File: config.mk
export PLATFORM = asap7
export DESIGN_NAME = addsub_arbiter
export DESIGN_NICKNAME = d
export VERILOG_FILES = /design/src/rtl/addsub_arbiter.sv
export SDC_FILE = /design/constraint.sdc
export NUM_CORES = 1
export LEC_CHECK = 0
export BUFFER_PORTS_ARGS = -buffer_cell BUFx4_ASAP7_75t_R
export CORE_UTILIZATION = 25
export CORNER = WC
export DETAILED_ROUTE_END_ITERATION = 7
export GPL_TIMING_DRIVEN = 0
export HOLD_SLACK_MARGIN = 5.0
export PLACE_DENSITY = 0.48
export SYNTH_ARGS = -nofsm -noshare
export SYNTH_HDL_FRONTEND = slang
export SYNTH_SLANG_ARGS = --single-unit
File: constraint.sdc
# times in ps, capacitances in fF
create_clock -name clk -period 800 [get_ports clk]
set_input_delay 160 -clock clk [delete_from_list [all_inputs] [get_ports clk]]
set_output_delay 160 -clock clk [all_outputs]
set_load 10 [all_outputs]
File: src/rtl/addsub_arbiter.sv
// addsub_arbiter
//   Round-robin arbiter that shares one WIDTH-bit adder-subtractor between two
//   requesters. Each accepted operation is computed in the same cycle and
//   registered, with carry and signed-overflow flags, into a single-entry
//   output buffer. That buffer is held until the consumer takes it. A new
//   operation may be accepted in the same cycle the held result is drained.
//
// Ports
//   clk, rst_n                 clock, asynchronous active-low reset
//   req{0,1}_valid/_ready      requester handshake
//   req{0,1}_sub               0 = a + b, 1 = a - b
//   req{0,1}_a/_b              operands
//   res_valid/res_ready        result handshake
//   res_sum                    result modulo 2^WIDTH
//   res_cout                   carry out of the MSB (subtract: 1 = no borrow)
//   res_ovf                    two's-complement signed overflow
//   res_id                     index of the requester that issued the result
module addsub_arbiter #(
  parameter int WIDTH = 4
) (
  input  logic             clk,
  input  logic             rst_n,
  input  logic             req0_valid,
  output logic             req0_ready,
  input  logic             req0_sub,
  input  logic [WIDTH-1:0] req0_a,
  input  logic [WIDTH-1:0] req0_b,
  input  logic             req1_valid,
  output logic             req1_ready,
  input  logic             req1_sub,
  input  logic [WIDTH-1:0] req1_a,
  input  logic [WIDTH-1:0] req1_b,
  output logic             res_valid,
  input  logic             res_ready,
  output logic [WIDTH-1:0] res_sum,
  output logic             res_cout,
  output logic             res_ovf,
  output logic             res_id
);

  typedef enum logic {
    EMPTY = 1'b0,
    FULL  = 1'b1
  } state_t;

  state_t           state, state_next;
  logic             last_grant;
  logic             winner;
  logic             can_accept;
  logic             accept;
  logic             sel_sub;
  logic [WIDTH-1:0] sel_a, sel_b, b_eff, sum;
  logic             cout, ovf;

  // The buffer can take a new operation when it is empty or is being drained
  // on this same edge.
  assign can_accept = (state == EMPTY) || res_ready;

  // Arbitration: a lone requester wins outright; under contention the
  // requester that was not granted last wins. No lock is held across cycles.
  always_comb begin
    // NOTE: every variable assigned in always_comb gets a default first so
    // that no path leaves it unassigned and infers a latch.
    winner = 1'b0;
    if (req0_valid && req1_valid) winner = ~last_grant;
    else if (req1_valid)          winner = 1'b1;
  end

  assign req0_ready = can_accept && (winner == 1'b0);
  assign req1_ready = can_accept && (winner == 1'b1);
  assign accept     = (req0_valid && req0_ready) || (req1_valid && req1_ready);

  // Shared datapath: subtract is a + ~b + 1.
  assign sel_sub       = winner ? req1_sub : req0_sub;
  assign sel_a         = winner ? req1_a   : req0_a;
  assign sel_b         = winner ? req1_b   : req0_b;
  assign b_eff         = sel_b ^ {WIDTH{sel_sub}};
  assign {cout, sum}   = {1'b0, sel_a} + {1'b0, b_eff} + {{WIDTH{1'b0}}, sel_sub};
  // Overflow: both effective operands share a sign that the result does not.
  assign ovf           = (sel_a[WIDTH-1] == b_eff[WIDTH-1]) &&
                         (sum[WIDTH-1] != sel_a[WIDTH-1]);

  always_comb begin
    state_next = state;
    if (accept)         state_next = FULL;
    else if (res_ready) state_next = EMPTY;
  end

  // NOTE: sequential state uses non-blocking assignments so every register
  // samples values from before the edge, independent of statement order.
  always_ff @(posedge clk or negedge rst_n) begin
    if (!rst_n) begin
      state      <= EMPTY;
      last_grant <= 1'b1;
    end else begin
      state <= state_next;
      if (accept) last_grant <= winner;
    end
  end

  // Result registers are cleared by reset so a discarded result never shows
  // up on the outputs. On a plain drain they keep their last values.
  always_ff @(posedge clk or negedge rst_n) begin
    if (!rst_n) begin
      res_sum  <= '0;
      res_cout <= 1'b0;
      res_ovf  <= 1'b0;
      res_id   <= 1'b0;
    end else if (accept) begin
      res_sum  <= sum;
      res_cout <= cout;
      res_ovf  <= ovf;
      res_id   <= winner;
    end
  end

  assign res_valid = (state == FULL);

endmodule

==> results by group, run 1 <==
STA
  • Final Critical Period: roughly 530 ps
  • Endpoints failing setup: 0
  • Worst Tran Pin Value: 77.7 ps
  • Pins Over Slew Limit: 0
  • Fin Hold WS: 85.0 ps
  • Final TNS setup: 0 ps
  • Final period utilization: approximately 66%
  • Final WS setup: 270 ps
  • Unrepaired setup endpoints after global routing: no
  • Fin. Hold Viols: 0
  • Setup Skew: 3.34 ps
  • Fmax: about 1900 MHz
  • Max_slew headroom: 75.7%

Floorplan
  • Row count: 25
  • Total core area: 46.3 um2
  • Overall die height: 8.92 um
  • I/O pins: 33
  • Initial Util: between 20 and 30%
  • Die X: 8.92 um
  • Die area: 79.5 um2

Detailed routing
  • 1st-iter DRT viols: 9
  • Mean routed wirelength per cell: 1.23 um
  • Final ANT Viol Nets: 0
  • Via/cell ratio: 4.79
  • Drt first pass iters: 2
  • DRC: 0
  • Vias: 900
  • Total wire length: 232 um

Placement
  • Detailed Place HPWL: 206 um
  • Count of input and output buffers: 32
  • GP Congestion: ~0.48
  • Pre-CTS WS: 225 ps

Clock tree
  • Clk sinks: 9
  • Clock Latency Late Sink: 55 ps
  • Post-CTS Setup Bufs: 0
  • Post-cts hold buffer count: 0
  • Worst-path clk slew: ~27 ps
  • CTS buffer count: 3
  • # resized after CTS: 0
  • CTS Buffer Depth: 2
  • CTS root buf: BUFx2
  • CTS tree: built
  • H-tree depth: 1

Synth
  • Seq cells post-synth: 9
  • Syn. warnings: 1
  • Distinct cells, synth: 24
  • Mapped Cells: 94
  • Yosys top cell by area: DFFASRHQNx1
  • Cell area after synthesis: 12.0 um2
  • Post-synth top flop: DFFASRHQNx1
  • Share of the synthesized area in the top cell type: 28.5%
  • Syn_area_per_cell: roughly 0.13 um2
  • Share of flip-flops with an asynchronous set or reset: 100%
  • Largest cells by area after synthesis: DFFASRHQNx1 29%, AO21x1 8.0%, XOR2x2 6.7%
  • Sequential share of the synthesized area: approximately 29%

Setup path
  • Crit path cell chain: BUFx4 -> INVx1 -> AO21x1 -> BUFx6f -> NOR2x1 -> BUFx4
  • Critical path's slowest cell: BUFx4
  • R2R Path End: res_ovf
  • Crit path DAT: 370 ps
  • Critical-path maximum fanout: 10
  • Buffer and inverter count on the worst path: 4
  • CP peak stage delay: 62 ps
  • CP Launch Type: input pin
  • Worst reg-to-reg path cell count: 8
  • Most frequent CP cell: BUFx4
  • Worst r2r src: last_grant
  • CP Class: in2out
  • Largest delay share family, worst path: buffers and inverters
  • R2R Setup Slk: about 300 ps
  • Kind of end point of the critical path: output pin
  • CP Data Required Time: 640 ps

Layout
  • Final core occ: 37.4%
  • Ant. Diodes: 0
  • Commonest non-fill, non-tap cell in the layout: BUFx4
  • Area grow syn2layout: 44.9%
  • Most frequent cells in the layout: 32 x BUFx4, 14 x INVx1, 11 x AO21x1
  • Ratio of cells with drive above 1 in the final layout: 50.7%
  • NumNets Final: 163

Hold path
  • Hold depth: 1
  • Min-Delay Path Class: reg2reg
  • Hold path endpoint: res_ovf
  • Hold path start: res_ovf

Global route
  • Remaining Overflow, GRT: 0
  • First-pass GRT wire length: 397 um
  • Vias in the first global route: 944
  • Largest net degree at the start of global routing: 11
  • Global Route Usage Sum: 3.97%

Run
  • Max cap viols: 0

Pwr
  • Power per cell area: 3270 mW/mm2
  • P_leak: between 150 and 200 nW
  • Peak supply drop: a little under 500 uV

Outcome
  • Outcome: finished clean
where the power goes:
part	switching, W	internal, W
clock	0.00000344	0.00000393
combinational	0.0000186	0.0000157
sequential	0.00000180	0.0000129
cells by family (layout without fill, tap and decap cells):
family,after synthesis,in the layout,synth area share [%]
buffers and inverters,18,54,8.78
other,1,9,0.366
adder cells (fa/ha/maj),2,2,2.80
XOR/XNOR,12,12,16.5
AND/OR/NAND/NOR,24,24,18.2
AO/OA/AOI/OAI,28,28,24.9
flip-flops,9,9,28.5
final cells by class:
class	instances	area [um2]
buffer	4	0.437
multi-input combinational	66	7.45
tap	50	1.46
inverter	14	0.612
clock buffer	4	0.292
fill	258	29.0
tie	9	0.394
timing repair buffer	32	3.27
sequential	9	3.41
layer usage:
layer	routed length, um	track usage (%)	part of all wire (%)
M2	83	7.54	36
M3	108	7.83	47
M4	19	1.31	8.2
M5	19	2.80	8.2
M6	0	0	0
M7	0	0	0
synth_stat cells, drive strengths merged (2+ instances only):
master / n
BUF: 4
XOR2: 5
OA211: 4
XNOR2: 7
DFFASRHQN: 9
OR3: 2
INV: 14
AND2: 9
NOR2: 5
AOI21: 3
OA21: 6
AO21: 11
NAND2: 6
how the worst max path moves through the flow:
stage / startpoint / end / slack, ps / cells past startpoint
floorplan: req1_sub / res_ovf / 290 / 7
CTS: req1_valid / req1_ready / 270 / 6
global route: req1_valid / req1_ready / 262 / 6
finish: req1_valid / req1_ready / 270 / 6
detailed placement: req1_sub / res_ovf / 225 / 8
global placement: req1_sub / res_ovf / 228 / 8
per-stage QoR:
step                      cell area [um2]  instances  total power [W]
after floorplan                      12.3        102        0.0000409
after global placement               17.0        184        0.0000496
after detailed placement             17.0        184        0.0000497
after CTS                            17.3        188        0.0000571
after global routing                 17.3        188        0.0000586
final                                17.3        188        0.0000566
registers in the layout, indices dropped and copies added (netlist names):
name	count
res_cout	1
res_ovf	1
res_sum	4
last_grant	1
res_id	1
res_valid	1
Power figures use the tool's default switching activity.
==> run 2: changes to the inputs <==
--- a/config.mk
+++ b/config.mk
@@ -11,7 +11,7 @@
 export DETAILED_ROUTE_END_ITERATION = 7
 export GPL_TIMING_DRIVEN = 0
 export HOLD_SLACK_MARGIN = 5.0
-export PLACE_DENSITY = 0.48
+export PLACE_DENSITY = 0.5
 export SYNTH_ARGS = -nofsm -noshare
 export SYNTH_HDL_FRONTEND = slang
 export SYNTH_SLANG_ARGS = --single-unit
==> constraint.sdc (replaced) <==
# times in ps, capacitances in fF
create_clock -name clk -period 470 [get_ports clk]
set_input_delay 94 -clock clk [delete_from_list [all_inputs] [get_ports clk]]
set_output_delay 94 -clock clk [all_outputs]
set_load 10 [all_outputs]
==> run 2 against run 1 <==
Non-clock buffer count up 4. Via count up 0.67%. Cell count up 2.1%. Clock skew up 0.61 ps. Flip-flop and latch count unchanged. Worst setup slack worse by 260 ps. Wire length down 2.2%. First-iteration DRC count down 56%. Register-to-register slack worse by 300 ps. Cell area up 1.9%. Largest cell class unchanged.
==> results by group, run 2 (synthesis gave the netlist of run 1 again) <==
Layout
  • Commonest non-fill, non-tap cell in the layout: BUFx4
  • Ant. Diodes: 0
  • Top reg by flops: res_sum
  • Multi-input gate area: 7.46 um2
  • Non-Filler Instances: between 150 and 200
  • Max reg flops: 4
  • Final core occ: 38.1%
  • NumNets Final: between 150 and 200
  • Fill cell count: 245
  • Ratio of cells with drive above 1 in the final layout: 52.8%
  • Area grow syn2layout: 47.6%
  • Most frequent cells in the layout: 32 x BUFx4, 14 x INVx1, 10 x AO21x1
  • Sequential cell area: 3.41 um2

Detailed routing
  • Total wire length: around 230 um
  • DRC: 0
  • Routed length on M2: between 80 and 90 um
  • Final ANT Viol Nets: 0
  • M4 wire len: ~16 um
  • Vias: ~910
  • M3 routed WL: 106 um
  • Via/cell ratio: 4.72
  • 1st-iter DRT viols: 4
  • Mean routed wirelength per cell: roughly 1.2 um
  • Drt first pass iters: 4

Global route
  • Largest net degree at the start of global routing: 11
  • Remaining Overflow, GRT: 0
  • Vias in the first global route: approximately 950
  • Global Route Usage Sum: 3.97%
  • First-pass GRT wire length: about 400 um

STA
  • Setup Skew: 3.95 ps
  • Pins Over Slew Limit: 0
  • Worst Tran Pin Value: 76.7 ps
  • Fmax: 2170 MHz
  • Final Critical Period: between 400 and 500 ps
  • Endpoints failing setup: 0
  • Fin Hold WS: about 35 ps
  • Final period utilization: 97.8%
  • Final WS setup: 10.1 ps
  • Max_slew headroom: 76.0%
  • Fin. Hold Viols: 0

Pwr
  • Pwr Total: 0.0000977 W
  • Peak supply drop: just under 900 uV
  • Power per cell area: 5540 mW/mm2
  • P_leak: 176 nW

Clock tree
  • CTS root buf: BUFx2
  • Worst-path clk slew: 27 ps
  • CTS tree: built
  • H-tree depth: 1
  • Clk sinks: 9
  • Clock Latency Late Sink: between 50 and 60 ps
  • CTS buffer count: 3
  • CTS Buffer Depth: 2

Outcome
  • Outcome: finished clean

Setup path
  • Crit path cell chain: BUFx3 -> OA211x2 -> AO21x1 -> BUFx6f -> AND2x2 -> OA33x2 -> OR3x1 -> AOI22x1
  • CP peak stage delay: 98 ps
  • Worst Setup SP: last_grant
  • Critical path's slowest cell: DFFASRHQNx1
  • CP Launch Type: flip-flop
  • Worst Setup EP: res_ovf
  • CP Data Required Time: between 400 and 500 ps
  • Worst reg-to-reg path cell count: 8
  • Kind of end point of the critical path: flip-flop
  • R2R Setup Slk: 10 ps
  • Crit path DAT: between 400 and 500 ps
  • Critical-path maximum fanout: 5
  • CP Class: reg2reg
  • Worst r2r src: last_grant
  • R2R Path End: res_ovf

Floorplan
  • Die area: between 70 and 80 um2
  • I/O pins: 33
  • Die X: 8.92 um
  • Total core area: between 40 and 50 um2
  • Initial Util: approximately 26%
  • Row count: 25
  • Overall die height: slightly below 9 um

Placement
  • Placed insts: 184
  • GP Congestion: 0.479
  • Pre-CTS WS: -39.5 ps
  • Count of input and output buffers: 32
  • Detailed Place HPWL: 205 um

Run
  • Max cap viols: 0

Hold path
  • Min-Delay Path Class: in2async
## run 2: changes by cell type in the layout (fill, tap and decap cells not counted), sizes merged
| cell | previous run | this run |
|---|---|---|
| BUF | 40 | 44 |
## run 2: per-layer routing
metal  global-route usage, %  part of all wire, %  vias to the layer above
M3                      7.51                   47                       37
M6                         0                    0                        0
M4                      1.36                  7.0                       19
M7                         0                    0                        -
M5                      2.80                  7.5                        0
M2                      7.86                   38                      463
M1                         -                    -                      387
## run 2: worst max-delay path, delay by kind of cell (launching register included)
| kind | cells | cell delay [ps] |
|---|---|---|
| DFF | 1 | 98 |
| AOI/OAI and AO/OA | 4 | 176 |
| buffers and inverters | 2 | 71 |
| and+or+nand+nor | 2 | 81 |
## run 2: how the worst min path moves through the flow
stage / end / startpoint / depth (start not counted) / slack [ps]
final: last_grant / rst_n / 1 / 35
after global placement: res_ovf / res_ovf / 1 / 84
after CTS: last_grant / rst_n / 1 / 35
after detailed placement: res_ovf / res_ovf / 1 / 87
after floorplan: last_grant / rst_n / 0 / 51
after global routing: res_valid / rst_n / 1 / 36
## run 2: report_power, final
part           internal, W  switching, W
combinational    0.0000279     0.0000322
sequential       0.0000219    0.00000281
clock           0.00000668    0.00000596
total            0.0000566     0.0000410
## run 2: final cells by class
| class | count | share of cell area (%) |
|---|---|---|
| repair buffers | 36 | 20.2 |
| well taps | 50 | 8.26 |
| inverters | 14 | 3.47 |
| clock buffers | 4 | 1.65 |
| tie cells | 9 | 2.23 |
| flip-flops and latches | 9 | 19.3 |
| multi-input cells | 66 | 42.3 |
| plain buffers | 4 | 2.48 |
## run 2: repair_timing
action	4_1_cts	5_1_grt
hold buffers	0	0
setup endpoints to repair	2	1
gates resized for setup	0	1
setup buffers	1	3
pin swaps	0	1
## run 2: metrics by stage
| step | TNS (ps) | area [um2] |
|---|---|---|
| after CTS | 0 | 17.4 |
| after global placement | -64.1 | 17.0 |
| final | 0 | 17.6 |
| after global routing | -0.511 | 17.6 |
| after detailed placement | -74.5 | 17.0 |
| after floorplan | 0 | 12.3 |
==> run 3: changes to the inputs <==
--- a/config.mk
+++ b/config.mk
@@ -6,6 +6,7 @@
 export NUM_CORES = 1
 export LEC_CHECK = 0
 export BUFFER_PORTS_ARGS = -buffer_cell BUFx4_ASAP7_75t_R
+export CORE_ASPECT_RATIO = 1.25
 export CORE_UTILIZATION = 25
 export CORNER = WC
 export DETAILED_ROUTE_END_ITERATION = 7
==> run 3 against run 2 <==
Power down 0.75%. Clock power about the same. Combinational power down 1%. Largest power group unchanged.
==> results by group, run 3 (synthesis gave the netlist of run 1 again) <==
Floorplan
  • Overall die height: 9.73 um
  • Initial Util: 25.7%
  • I/O pins: 33
  • Die area: 79.6 um2
  • Total core area: 46.5 um2
  • Die X: just over 8 um
  • Row count: 28

STA
  • Final Critical Period: 453 ps
  • Fmax: 2210 MHz
  • Fin. Hold Viols: 0
  • Worst Tran Pin Value: 69.2 ps
  • Unrepaired setup endpoints after global routing: no
  • Final TNS setup: 0 ps
  • Endpoints failing setup: 0
  • Pins Over Slew Limit: 0
  • Max_slew headroom: 78.4%
  • Setup Skew: between 3 and 4 ps
  • Final period utilization: 96.3%
  • Final WS setup: 17.3 ps

Detailed routing
  • Vias: slightly above 900
  • Mean routed wirelength per cell: about 1.1 um
  • 1st-iter DRT viols: 31
  • Drt first pass iters: 2
  • Final ANT Viol Nets: 0
  • Total wire length: 227 um
  • Via/cell ratio: 4.64
  • DRC: 0

Global route
  • Vias in the first global route: 912
  • Global Route Usage Sum: under 10%
  • Remaining Overflow, GRT: 0
  • Largest net degree at the start of global routing: 11
  • First-pass GRT wire length: 389 um

Setup path
  • CP Launch Type: flip-flop
  • Worst reg-to-reg path cell count: 7
  • Crit. path cell count: 7
  • Crit path DAT: 477 ps
  • CP Data Required Time: a little under 500 ps
  • Buffer and inverter count on the worst path: 1
  • CP peak stage delay: 99 ps
  • Crit path cell chain: BUFx3 -> OA211x2 -> AO21x1 -> AND2x2 -> OA33x2 -> OR3x1 -> AOI22x1
  • CP Class: reg2reg
  • Critical path's slowest cell: DFFASRHQNx1
  • Kind of end point of the critical path: flip-flop
  • Largest delay share family, worst path: compound AO/OA/AOI/OAI gates
  • Critical-path maximum fanout: 5

Pwr
  • Pwr Total: 0.0000970 W
  • Peak supply drop: 746 uV
  • Power per cell area: 5460 mW/mm2
  • P_leak: 175 nW

Layout
  • NumNets Final: 167
  • Final core occ: between 30% and 40%
  • Area grow syn2layout: 48.5%
  • Ant. Diodes: 0
  • Commonest non-fill, non-tap cell in the layout: BUFx4
  • Max reg flops: 4
  • Most frequent cells in the layout: 32 x BUFx4, 14 x INVx1, 10 x AO21x1
  • Ratio of cells with drive above 1 in the final layout: 52.8%
  • Fill cell count: between 200 and 300
  • Sequential cell area: between 3 and 4 um2
  • Non-Filler Instances: 198
  • Multi-input gate area: 7.46 um2
  • Top reg by flops: res_sum

Clock tree
  • CTS tree: built
  • CTS root buf: BUFx2
  • CTS Buffer Depth: 2
  • Clk sinks: 9
  • Clock Latency Late Sink: between 50 and 60 ps
  • H-tree depth: 1
  • Worst-path clk slew: 27 ps
  • CTS buffer count: 3

Run
  • Max cap viols: 0

Placement
  • Count of input and output buffers: 32
  • Placed insts: 190
  • Pre-CTS WS: -36.7 ps
  • GP Congestion: 0.478
  • Detailed Place HPWL: 203 um

Outcome
  • Outcome: finished clean

Hold path
  • Min-Delay Path Class: in2async
-- run 3: cell types whose count changed in the layout (fill, tap and decap cells not counted) --
| cell | before | now |
|---|---|---|
| BUFx3 | 1 | 2 |
| BUFx6f | 2 | 1 |
-- run 3: cell type report --
type                            instances  area share, %
Sequential cell                         9           19.2
Tap cell                               56           9.20
Tie cell                                9           2.22
Inverter                               14           3.45
Buffer                                  3           1.64
Timing Repair Buffer                   37           20.6
Clock buffer                            4           1.64
Multi-Input combinational cell         66           42.0
-- run 3: worst paths after layout --
kind                       slack, ps         end        from
max                               17     res_ovf  last_grant
min                               36  last_grant       rst_n
max reg2reg                       17     res_ovf  last_grant
min reg2reg                       83     res_ovf     res_ovf
max in group asynchronous        401  last_grant       rst_n
min in group clk                  83     res_ovf     res_ovf
-- run 3: worst reg2reg max path: cells and delay by family, from the launching register on --
family	cells	stage delay, ps
compound gates	4	188
buf+inv	1	42
flops	1	99
simple gates	2	92
-- run 3: where the power goes --
part	leakage (nW)	internal, W	switching [W]
Combinational	148	0.0000274	0.0000321
Sequential	23.2	0.0000219	0.00000274
Clock	3.77	0.00000668	0.00000595
Total	175	0.0000560	0.0000408
-- run 3: metrics by stage --
stage	instance area, um2	hold slack (ps)
finish	17.8	36.2
detailed placement	17.2	84.1
global placement	17.2	83.8
floorplan	12.3	51.2
CTS	17.6	36.0
global route	17.8	35.9
-- run 3: metal layers --
layer  part of all wire (%)  track usage (%)  wire, um  up-vias
M1                        -                -         -      388
M2                       33             6.99        75      462
M3                       53             8.00       121       47
M4                      6.6            0.991        15       21
M5                      6.2             2.41        14        0
M6                        0                0         0        0
M7                        0                0         0        -
-- run 3: timing repair --
| action | in CTS | in global routing |
|---|---|---|
| gates resized for setup | 0 | 2 |
| pin swaps | 0 | 7 |
| setup buffers | 1 | 3 |
| hold buffers | 0 | 0 |
| hold endpoints to repair | 0 | 0 |
| setup endpoints to repair | 2 | 1 |
| cloned | 0 | 1 |
